--- src/rtl/lc3_fetch_prefetch.sv ---
// ---------------------------------------------------------------------------
// lc3_fetch_prefetch
//
// LC-3 fetch stage with an instruction prefetch queue. A fetch PC (fpc)
// issues at most one instruction-memory read per cycle, as long as the
// queue has room for every word already requested. Each returned word is
// queued with the PC it was fetched from. The consumer sees the queue head
// through a valid/ready handshake. A taken branch flushes everything and
// restarts fetching at the branch target.
//
// Parameters
//   ADDR_W   : PC / memory address width
//   DATA_W   : instruction width
//   DEPTH    : queue entries (power of 2, >= 2; >= 3 for one fetch per cycle)
//   RESET_PC : fetch PC after reset
//
// Ports
//   clock        in   rising-edge clock
//   reset        in   asynchronous active-low reset
//   enable_fetch in   0 suppresses new memory requests
//   br_taken     in   redirect + flush strobe
//   br_target    in   redirect address
//   Imem_rd      out  memory read request (combinational)
//   Imem_addr    out  memory read address (= fpc)
//   Imem_dout    in   memory read data, valid the cycle after Imem_rd
//   instr_valid  out  queue head valid
//   instr_ready  in   consumer accepts the head
//   instr        out  head instruction (0 when empty)
//   pc           out  head PC (0 when empty)
//   npc          out  head PC + 1 (0 when empty)
//   count        out  occupied queue entries
// ---------------------------------------------------------------------------
module lc3_fetch_prefetch #(
  parameter int                ADDR_W   = 16,
  parameter int                DATA_W   = 16,
  parameter int                DEPTH    = 4,
  parameter logic [ADDR_W-1:0] RESET_PC = ADDR_W'(16'h3000)
) (
  input  logic                         clock,
  input  logic                         reset,
  input  logic                         enable_fetch,
  input  logic                         br_taken,
  input  logic [ADDR_W-1:0]            br_target,
  output logic                         Imem_rd,
  output logic [ADDR_W-1:0]            Imem_addr,
  input  logic [DATA_W-1:0]            Imem_dout,
  output logic                         instr_valid,
  input  logic                         instr_ready,
  output logic [DATA_W-1:0]            instr,
  output logic [ADDR_W-1:0]            pc,
  output logic [ADDR_W-1:0]            npc,
  output logic [$clog2(DEPTH+1)-1:0]   count
);

  localparam int CNT_W = $clog2(DEPTH + 1);
  localparam int PTR_W = (DEPTH > 1) ? $clog2(DEPTH) : 1;

  // Fetch and in-flight tracking
  logic [ADDR_W-1:0] r_fpc;
  logic              r_inflight;
  logic [ADDR_W-1:0] r_inflight_pc;

  // Circular queue
  logic [DATA_W-1:0] r_data  [DEPTH];
  logic [ADDR_W-1:0] r_pc_q  [DEPTH];
  logic [PTR_W-1:0]  r_wr_ptr;
  logic [PTR_W-1:0]  r_rd_ptr;
  logic [CNT_W-1:0]  r_count;

  logic [CNT_W:0]    w_credit;
  logic              w_issue;
  logic              w_push;
  logic              w_pop;
  logic              w_valid;
  logic [ADDR_W-1:0] w_head_pc;

  // Credit counts the word still in flight, so the queue can never be
  // asked to hold more than DEPTH entries. A pop in this cycle is not
  // counted as free space; that keeps the issue path off the consumer's
  // ready signal.
  assign w_credit = {1'b0, r_count} + (CNT_W+1)'(r_inflight);
  assign w_issue  = reset & enable_fetch & ~br_taken &
                    (w_credit < (CNT_W+1)'(DEPTH));
  assign w_push   = r_inflight & ~br_taken;
  assign w_valid  = (r_count != '0);
  assign w_pop    = w_valid & instr_ready;

  // Fetch PC and in-flight request
  always_ff @(posedge clock or negedge reset) begin
    if (!reset) begin
      r_fpc         <= RESET_PC;
      r_inflight    <= 1'b0;
      r_inflight_pc <= '0;
    end else if (br_taken) begin
      r_fpc      <= br_target;
      r_inflight <= 1'b0;
    end else if (w_issue) begin
      r_fpc         <= r_fpc + ADDR_W'(1);
      r_inflight    <= 1'b1;
      r_inflight_pc <= r_fpc;
    end else begin
      r_inflight <= 1'b0;
    end
  end

  // Queue pointers and occupancy
  always_ff @(posedge clock or negedge reset) begin
    if (!reset) begin
      r_wr_ptr <= '0;
      r_rd_ptr <= '0;
      r_count  <= '0;
    end else if (br_taken) begin
      r_wr_ptr <= '0;
      r_rd_ptr <= '0;
      r_count  <= '0;
    end else begin
      if (w_push) begin
        r_wr_ptr <= r_wr_ptr + PTR_W'(1);
      end
      if (w_pop) begin
        r_rd_ptr <= r_rd_ptr + PTR_W'(1);
      end
      case ({w_push, w_pop})
        2'b10:   r_count <= r_count + CNT_W'(1);
        2'b01:   r_count <= r_count - CNT_W'(1);
        default: r_count <= r_count;
      endcase
    end
  end

  // Queue storage needs no reset: entries are only visible while counted.
  always_ff @(posedge clock) begin
    if (w_push) begin
      r_data[r_wr_ptr] <= Imem_dout;
      r_pc_q[r_wr_ptr] <= r_inflight_pc;
    end
  end

  assign w_head_pc   = r_pc_q[r_rd_ptr];

  assign Imem_rd     = w_issue;
  assign Imem_addr   = r_fpc;
  assign instr_valid = w_valid;
  assign count       = r_count;
  assign instr       = w_valid ? r_data[r_rd_ptr]         : '0;
  assign pc          = w_valid ? w_head_pc                : '0;
  assign npc         = w_valid ? (w_head_pc + ADDR_W'(1)) : '0;

  a_no_overflow : assert property (
    @(posedge clock) disable iff (!reset)
      !(w_push && (r_count == CNT_W'(DEPTH)))
  );

endmodule

--- config.mk ---
export PLATFORM = ihp-sg13g2
export DESIGN_NAME = lc3_fetch_prefetch
export DESIGN_NICKNAME = d
export VERILOG_FILES = /design/src/rtl/lc3_fetch_prefetch.sv
export SDC_FILE = /design/constraint.sdc
export NUM_CORES = 1
export LEC_CHECK = 0
export ABC_AREA = 1
export BUFFER_PORTS_ARGS = -buffer_cell sg13g2_buf_2
export CAP_MARGIN = 5
export CELL_PAD_IN_SITES_DETAIL_PLACEMENT = 1
export CELL_PAD_IN_SITES_GLOBAL_PLACEMENT = 2
export CORE_MARGIN = 20
export CORE_UTILIZATION = 35
export CTS_BUF_LIST = sg13g2_buf_2 sg13g2_buf_4 sg13g2_buf_8
export DETAILED_ROUTE_END_ITERATION = 7
export PLACE_DENSITY_LB_ADDON = 0.1
export SLEW_MARGIN = 20
export SYNTH_ARGS = -nofsm -noshare
export SYNTH_HDL_FRONTEND = slang
export SYNTH_SLANG_ARGS = --single-unit
export TNS_END_PERCENT = 50
--- constraint.sdc ---
create_clock -name clock -period 1.75 [get_ports clock]
set_clock_uncertainty 0.1 [all_clocks]
set_input_delay 0.0875 -clock clock [delete_from_list [all_inputs] [get_ports clock]]
set_output_delay 0.0875 -clock clock [all_outputs]
set_load 0.01 [all_outputs]
==> results.md, run 1 <==
* Status: complete, but fails checks
* Failing checks: max-fanout violations, negative setup slack
* XOR/XNOR Fraction of Synth Area at 0.008725
* P_int at 9.777 mW
* # rows at 54
* CTS clk-pin slew, worst paths at 0.03 ns
* Worst Setup Path Type: flip-flop to output port
* Synth top area share at 0.5497
* Tap Cells at 0
* Clock network power share at 0.244
* Setup violators final at 12
* Worst skew pair latency at 0.30 ns
* DP HPWL at 25.08 mm
* Simple-gate portion of the synthesized area at 0.1987
* Io pins at 106
* Crit path DAT at 1.97 ns
* CP max stage delay at 0.21 ns
* RSZ-0062 raised after global routing: yes
* Psw at 3.441 mW
* DR pass1 iterations at 4
* Root Driver: buf_8
* TNS Setup at -3.084 ns
* Post-synthesis compound-gate area fraction at 0.1666
* Largest net degree at the start of global routing at 17
* Die X at 246.8 um
* Synth Flop Type: dfrbpq_1
* Period utilization at 1.234
* Placed Cells at 1293
* Final Max Tran Viols at 0
* Area taken by multi-input logic gates at 0.005706 mm^2
* Fin. Hold Viols at 0
* Starting Density at 0.3554
* WHS at 0.02335 ns
* Yosys reg bits at 168
* Grt total ovfl at 0
* Initial DRC count at 290
* Setup slack after layout at -0.4087 ns
* Fmax at 0.4632 GHz
* Setup crit start: r_rd_ptr[0]
* Global-route wire length before repair at 53.82 mm
* Largest area contributor in the netlist: dfrbpq_1
* Most numerous cell on the critical path: buf_2
* H-tree depth at 5
* Total power at 13.22 mW
* Leakage at 1380 nW
* Max-fanout violation count at 1
* Core Footprint at 0.04213 mm^2
* WL final at 33.70 mm
* Worst Hold Class: input pin to flip-flop
* PortBufs at 105
* Largest family of logic cells by synthesized area: simple AND/OR/NAND/NOR gates
* DIE AREA at 0.06093 mm^2
* Tmin final at 2.159 ns
* Hold Crit Start: enable_fetch
* Area growth, synth to finish at 31.56%
* Antenna diodes at 0
* Filler Cell Count at 2988
* Clock Sinks at 168
* Final cell count without fillers at 1421
* Top cells by count, synth: nand2_1 (229), o21ai_1 (188), dfrbpq_1 (168), inv_1 (95), a21oi_1 (68)
* Top-count cell post-synth: nand2_1
* Utilization after layout at 0.4675
* TritonCTS clock tree: done
* Worst path slowest cell: dfrbpq_2
* Syn Std Cell Area at 0.01497 mm^2
* Routed wire per std cell at 23.72 um
* Largest fanout on the critical path at 7
* Max-Slew Margin vs Limit at 0.8717
* Synth area leaders: dfrbpq_1 (55%), o21ai_1 (11%), nand2_1 (11%)
* Peak VDD IR at 11170 uV
* Non-Filler Cell Area, Final at 0.01970 mm^2
* Vias post-DR at 7385
* DRC at 0
* Pwr dens at 671.1 mW/mm^2
* Via/cell ratio at 5.197
* Clock Tree Buf Depth at 3
* Share of post-route cells with drive strength above 1 at 0.1633
* Syn_area_per_cell at 15.22 um^2
* Yosys warnings at 1
* Max-Cap Viols at 0
* Critical path's top delay family: simple AND/OR/NAND/NOR gates
* Nets at 1452
* Switch share at 0.2603
* Register area at 0.008234 mm^2
* Placed Area at 0.01735 mm^2
* CP startpoint kind: flip-flop
* Antenna Nets Post-Route at 0
* Vias in the first global route at 8236
* Mapped Cells at 984
* Worst slew pin tran at 0.3216 ns
* CP bufs+invs at 5
* Crit path required time at 1.56 ns
* R2R Path Start: Imem_addr[3]
* Seq pwr share at 0.489
* Sequential share of the synthesized area at 0.5497
* Cell variety after synth at 27
* Logic pwr share at 0.266
* CP endpoint kind: output port
* GR Util All Layers at 0.07485
* Mux cell area share after synthesis at 0
* TritonCTS Buffers at 49
* Initial antenna violation count at 0
* Placer congestion estimate at 0.5227
* CP cell instances: buf_16 > buf_2 > nand2_2 > nand3_1 > nand2_2 > nor2_2 > nand4_1 > buf_2 > nor3_2 > nand4_1 > buf_2 > nor3_2 > nand3_1 > nand2_1 > nor2b_2 > buf_2
* Die Y at 246.8 um
* Pre-CTS setup slack at -0.1037 ns
[what timing repair did]
action,4_1_cts,5_1_grt
pin swaps,4,4
hold buffers,35,0
setup endpoints to repair,31,40
gates resized for setup,38,40
cloned,0,0
setup buffers,64,7
endpoints found under the hold margin,87,0
[power by group through the flow]
| stage | Combinational, mW | Sequential (mW) | Clock, mW |
|---|---|---|---|
| after CTS | 3.54 | 6.47 | 3.31 |
| after global placement | 3.09 | 6.50 | 0 |
| final | 3.52 | 6.47 | 3.23 |
| after detailed placement | 3.11 | 6.50 | 0 |
| after floorplan | 1.81 | 6.43 | 0 |
| after global routing | 4.01 | 6.53 | 3.48 |
[layer usage]
| metal | global-route usage | up-vias | wire [um] |
|---|---|---|---|
| Metal1 | - | 4086 | - |
| Metal5 | 0 | - | 21 |
| Metal4 | 0.001355 | 4 | 302 |
| Metal2 | 0.1761 | 3241 | 17500 |
| Metal3 | 0.1270 | 54 | 15870 |
[registers in the layout, summed over array words and instances (netlist names)]
signal         cells
r_data            64
r_wr_ptr           2
r_rd_ptr           2
Imem_addr         16
r_inflight_pc     16
count              3
r_pc_q            64
r_inflight         1
[cell type report]
class,instances,share of cell area
flip-flops and latches,168,0.4180
multi-input cells,655,0.2897
repair buffers,317,0.1558
clock buffers,49,0.05868
tie cells,128,0.04716
inverters,96,0.02846
clock inverters,8,0.002211
[final timing paths]
kind / to / slack, ns / depth (start not counted)
max in group asynchronous: r_wr_ptr[0] / 0.58 / 5
min in group asynchronous: Imem_addr[5] / 0.29 / 2
worst min-delay path: r_inflight / 0.02 / 5
worst max-delay path: npc[14] / -0.41 / 16
worst max register to register: Imem_addr[15] / 0.09 / 11
worst min register to register: r_data[0][5] / 0.19 / 2
[cell families after synthesis]
family | count (synthesis)
compound gates | 271
xor+xnor | 9
buf+inv | 160
flops | 168
other cells | 1
simple gates | 375
[cells in the final DEF, fill, tap and decap left out]
| cell | instances |
|---|---|
| a21oi_1 | 63 |
| xnor2_1 | 9 |
| a21oi_2 | 5 |
| buf_4 | 8 |
| nor2_1 | 30 |
| a22oi_1 | 10 |
| dfrbpq_2 | 2 |
| nand3_1 | 50 |
| tiehi | 128 |
| buf_2 | 129 |
| buf_1 | 138 |
| nor2_2 | 5 |
| inv_1 | 100 |
| buf_16 | 2 |
| nand2_1 | 219 |
| and2_1 | 2 |
| nand2b_2 | 1 |
| dfrbpq_1 | 166 |
| inv_4 | 1 |
| nor3_1 | 4 |
| buf_8 | 54 |
| inv_16 | 1 |
| dlygate4sd3_1 | 35 |
| o21ai_1 | 188 |
| a21o_1 | 5 |
| nand3b_1 | 2 |
| nor2b_2 | 1 |
| nor2b_1 | 2 |
| nand2_2 | 13 |
| inv_2 | 2 |
| nor3_2 | 6 |
| nand2b_1 | 34 |
| and2_2 | 2 |
| nand4_1 | 4 |
[worst register-to-register path, stage delays in order (launching register included)]
cell and delay (ns):
dfrbpq_1 0.19, inv_1 0.08, nor3_2 0.11, nand3_1 0.12
nand2b_2 0.15, nor2_2 0.07, nand4_1 0.16, nor2_1 0.12
nand3_1 0.17, nor2_1 0.10, xnor2_1 0.11, o21ai_1 0.06
Note: power is estimated with default switching activity, not from simulation.
==> inputs of run 2 (changes only) <==
- RECOVER_POWER: not set -> 50
==> results.md, run 2 (synthesis results as in run 1) <==
* WHS at 0.03864 ns
* Clock Sinks at 168
* Final Max Tran Viols at 0
* Commonest cells after routing, fill and taps aside: nand2_1 (219), o21ai_1 (188), dfrbpq_1 (166), buf_1 (161), tiehi (128)
* Max-Slew Margin vs Limit at 0.8760
* Worst Hold Class: input pin to flip-flop
* CP cell instances: buf_16 > inv_16 > buf_1 > a21oi_2 > nor2_2 > buf_2 > buf_1 > buf_1 > buf_1 > buf_1 > buf_1 > buf_1 > buf_1 > buf_1 > buf_1 > buf_1 > buf_1 > buf_1 > nor2_1 > nor3_2 > buf_2
* TritonCTS clock tree: done
* Worst path slowest cell: dfrbpq_2
* DR WL Metal4 at 282 um
* GR Util All Layers at 0.07485
* Tmin final at 2.158 ns
* Worst slew pin tran at 0.3109 ns
* H-tree depth at 5
* CP endpoint kind: output port
* Largest net degree at the start of global routing at 17
* Max-Cap Viols at 0
* Leakage at 1381 nW
* Grt total ovfl at 0
* Register area at 0.008234 mm^2
* Most numerous cell on the critical path: buf_1
* CP max stage delay at 0.20 ns
* Initial DRC count at 287
* PortBufs at 105
* Vias post-DR at 7353
* Largest fanout on the critical path at 7
* Nets at 1452
* WL final at 33.73 mm
* Pre-CTS setup slack at -0.1037 ns
* Failing checks: max-fanout violations, negative setup slack
* Filler Cell Count at 2996
* Worst Setup Path Type: flip-flop to output port
* Pwr dens at 671.8 mW/mm^2
* TritonCTS Buffers at 49
* Setup violators final at 12
* Area taken by multi-input logic gates at 0.005706 mm^2
* Period utilization at 1.233
* CTS clk-pin slew, worst paths at 0.03 ns
* Antenna diodes at 0
* Initial antenna violation count at 0
* Crit path DAT at 1.97 ns
* Area growth, synth to finish at 31.28%
* Via/cell ratio at 5.175
* Metal2 wire length at 17.54 mm
* Tap Cells at 0
* DP HPWL at 25.08 mm
* Root Driver: buf_8
* Global-route wire length before repair at 53.82 mm
* DIE AREA at 0.06093 mm^2
* Die X at 246.8 um
* Clock Tree Buf Depth at 3
* Setup slack after layout at -0.4083 ns
* DR pass1 iterations at 4
* Routed wire per std cell at 23.74 um
* Starting Density at 0.3554
* RSZ-0062 raised after global routing: yes
* Worst skew pair latency at 0.30 ns
* Core Footprint at 0.04213 mm^2
* Commonest non-fill, non-tap cell in the layout: nand2_1
* Fmax at 0.4633 GHz
* Die Y at 246.8 um
* Status: complete, but fails checks
* Metal3 WL post-DR at 15.89 mm
* Max-fanout violation count at 1
* Placer congestion estimate at 0.5227
* DRC at 0
* Vias in the first global route at 8236
* CP startpoint kind: flip-flop
* Io pins at 106
* Largest registers: r_data x64, r_pc_q x64
* Fin. Hold Viols at 0
* Share of post-route cells with drive strength above 1 at 0.1471
* Antenna Nets Post-Route at 0
* Peak VDD IR at 11160 uV
* Crit path required time at 1.56 ns
* # rows at 54
==> run 2: changes by cell type in the layout (fill, tap and decap cells not counted) <==
| cell | previous run | this run |
|---|---|---|
| buf_1 | 138 | 161 |
| buf_2 | 129 | 106 |
==> run 2: cell type report <==
class	count	area share
multi-input combinational	655	0.2903
clock inverter	8	0.002215
tie	128	0.04726
clock buffer	49	0.05880
inverter	96	0.02852
sequential	168	0.4189
timing repair buffer	317	0.1540
==> run 2: what timing repair did <==
action                                  4_1_cts  5_1_grt
hold buffers                                 35        0
endpoints found under the setup margin       31       40
hold endpoints to repair                     87        0
pin swaps                                     4        4
gates resized for setup                      38       40
cloned                                        0        0
setup buffers                                64        7
==> run 2: power by group <==
group / internal (mW) / switching (mW) / total (mW)
combinational: 1.51 / 2.00 / 3.51
clock: 2.06 / 1.17 / 3.23
sequential: 6.19 / 0.273 / 6.46
total: 9.76 / 3.44 / 13.2
==> run 2: critical path: cells and delay by family, from the launching register on <==
kind | cells | cell delay [ns]
buf+inv | 17 | 1.17
compound gates | 1 | 0.08
simple gates | 3 | 0.21
flops | 1 | 0.20
==> run 2: worst paths after layout <==
kind	start	end	slack, ns	depth (start not counted)
min in group asynchronous	reset	Imem_addr[5]	0.38	2
worst min-delay path	enable_fetch	r_inflight	0.04	5
worst max-delay path	r_rd_ptr[0]	npc[4]	-0.41	21
worst min register to register	r_data[0][5]	r_data[0][5]	0.19	2
max in group asynchronous	reset	r_wr_ptr[0]	0.49	5
worst max register to register	Imem_addr[3]	Imem_addr[15]	0.10	11
==> run 2: routing by layer <==
metal / up-vias / global-route usage / part of all wire
Metal1: 4083 / - / -
Metal2: 3233 / 0.1761 / 0.52
Metal4: 2 / 0.001355 / 0.0084
Metal3: 35 / 0.1270 / 0.47
Metal5: - / 0 / 0.00042
==> run 2: metrics by stage <==
step	setup TNS [ns]	utilization	cells	power (mW)	area, um^2
after global routing	-6.040	0.4665	1421	14.00	19660
after CTS	-4.099	0.4689	1449	13.32	19750
after global placement	-0.1155	0.4117	1293	9.589	17350
final	-3.066	0.4665	1421	13.21	19660
after detailed placement	-0.3509	0.4117	1293	9.619	17350
after floorplan	0	-	1111	8.242	15890
==> inputs of run 3 (changes only) <==
- GPL_ROUTABILITY_DRIVEN: not set -> 1
- MAX_ROUTING_LAYER: not set -> Metal4
==> results.md, run 3 (synthesis results as in run 1) <==
* Status: complete, but fails checks
* Failing checks: max-fanout violations, negative setup slack
* CTS clk-pin slew, worst paths at 0.03 ns
* Placed Cells at 1293
* DR pass1 iterations at 4
* Largest net degree at the start of global routing at 17
* Max-Cap Viols at 0
* RSZ-0062 raised after global routing: yes
* Routed wire per std cell at 23.68 um
* Setup violators final at 11
* Starting Density at 0.3554
* Area growth, synth to finish at 31.28%
* Final Max Tran Viols at 0
* Tmin final at 2.156 ns
* Pwr dens at 671.8 mW/mm^2
* Antenna Nets Post-Route at 0
* Commonest non-fill, non-tap cell in the layout: nand2_1
* Commonest cells after routing, fill and taps aside: nand2_1 (219), o21ai_1 (188), dfrbpq_1 (166), buf_1 (161), tiehi (128)
* P_int at 9.761 mW
* CP endpoint kind: output port
* Switch share at 0.2607
* Tap Cells at 0
* Max-Slew Margin vs Limit at 0.8701
* Clock Tree Buf Depth at 3
* Crit path DAT at 1.97 ns
* Clock Sinks at 168
* Utilization after layout at 0.4665
* Placed Area at 0.01735 mm^2
* Nets at 1452
* Fmax at 0.4638 GHz
* H-tree depth at 5
* PortBufs at 105
* Peak VDD IR at 11190 uV
* DP HPWL at 25.08 mm
* Hold Crit Start: enable_fetch
* Crit path required time at 1.56 ns
* DIE AREA at 0.06093 mm^2
* Max-fanout violation count at 1
* R2R Path Start: Imem_addr[3]
* DRC at 0
* CP startpoint kind: flip-flop
* Antenna diodes at 0
* Logic pwr share at 0.265
* Die X at 246.8 um
* Global-route wire length before repair at 53.96 mm
* Placer congestion estimate at 0.6476
* Share of post-route cells with drive strength above 1 at 0.1471
* Worst slew pin tran at 0.3257 ns
* Initial antenna violation count at 0
* Fin. Hold Viols at 0
* Worst Setup Path Type: flip-flop to output port
* Seq pwr share at 0.490
* Die Y at 246.8 um
* TNS Setup at -3.074 ns
* Period utilization at 1.232
* Core Footprint at 0.04213 mm^2
* Worst skew pair latency at 0.30 ns
* # rows at 54
* Initial DRC count at 258
* Setup crit start: r_rd_ptr[0]
* TritonCTS Buffers at 49
* Worst Hold Class: input pin to flip-flop
* Leakage at 1381 nW
* Final cell count without fillers at 1421
* Root Driver: buf_8
* TritonCTS clock tree: done
* Clock network power share at 0.245
* Largest registers: r_data x64, r_pc_q x64
* Io pins at 106
* Via/cell ratio at 5.172
* WL final at 33.64 mm
* Largest fanout on the critical path at 7
* GR Util All Layers at 0.1038
* Vias in the first global route at 8299
* Psw at 3.442 mW
* Setup slack after layout at -0.4062 ns
* Vias post-DR at 7349
* Non-Filler Cell Area, Final at 0.01966 mm^2
* Grt total ovfl at 0
==> run 3: cell counts in the layout (fill, tap and decap cells not counted) <==
No cell type changed its count.
==> run 3: worst paths after layout <==
path,cells past startpoint,slack (ns),endpoint
min reg2reg,2,0.19,r_data[0][5]
max,21,-0.41,npc[4]
max reg2reg,11,0.09,Imem_addr[15]
max in group asynchronous,5,0.51,r_wr_ptr[0]
min in group asynchronous,2,0.37,Imem_addr[5]
min,5,0.04,r_inflight
==> run 3: layer usage <==
layer,part of all wire,global-route usage,wire length [um],vias up
Metal5,0,-,0,-
Metal2,0.51,0.1762,17160,3222
Metal1,-,-,-,4083
Metal3,0.47,0.1272,15960,44
Metal4,0.015,0.001355,521,0
==> run 3: power groups by stage <==
stage	logic (mW)	registers (mW)	clock network (mW)
floorplan	1.81	6.43	0
global route	3.99	6.53	3.48
global placement	3.09	6.50	0
detailed placement	3.11	6.50	0
CTS	3.54	6.47	3.31
finish	3.51	6.47	3.23
==> run 3: area by class of cell <==
type                       instances  area [um^2]
timing repair buffer             317         3026
fill                            2996        22480
sequential                       168         8234
inverter                          96        560.7
tie                              128        929.0
clock buffer                      49         1156
multi-input combinational        655         5706
clock inverter                     8        43.55
==> run 3: timing repair <==
action | CTS | global route
gates cloned | 0 | 0
hold buffers | 35 | 0
setup endpoints to repair | 31 | 40
setup buffers | 64 | 7
hold endpoints to repair | 87 | 0
pin swaps | 4 | 4
resized for setup | 38 | 40
==> run 3: worst max-delay path, cell delays in order (launching register included) <==
cell      delay, ns
dfrbpq_2       0.20
buf_16         0.09
inv_16         0.03
buf_1          0.09
a21oi_2        0.08
nor2_2         0.09
buf_2          0.09
buf_1          0.07
buf_1          0.06
buf_1          0.06
buf_1          0.06
buf_1          0.06
buf_1          0.06
buf_1          0.06
buf_1          0.06
buf_1          0.07
buf_1          0.06
buf_1          0.07
buf_1          0.08
nor2_1         0.05
nor3_2         0.07
buf_2          0.09
==> run 3: through the flow <==
stage | total power [mW] | worst slack, ns | hold WS (ns)
after CTS | 13.32 | -0.3921 | 0.01768
after detailed placement | 9.619 | -0.1037 | 0.1791
final | 13.20 | -0.4062 | 0.03611
after global routing | 14.00 | -0.5821 | 0.02257
after floorplan | 8.242 | 0.04091 | 0.08451
after global placement | 9.589 | -0.04948 | 0.1756
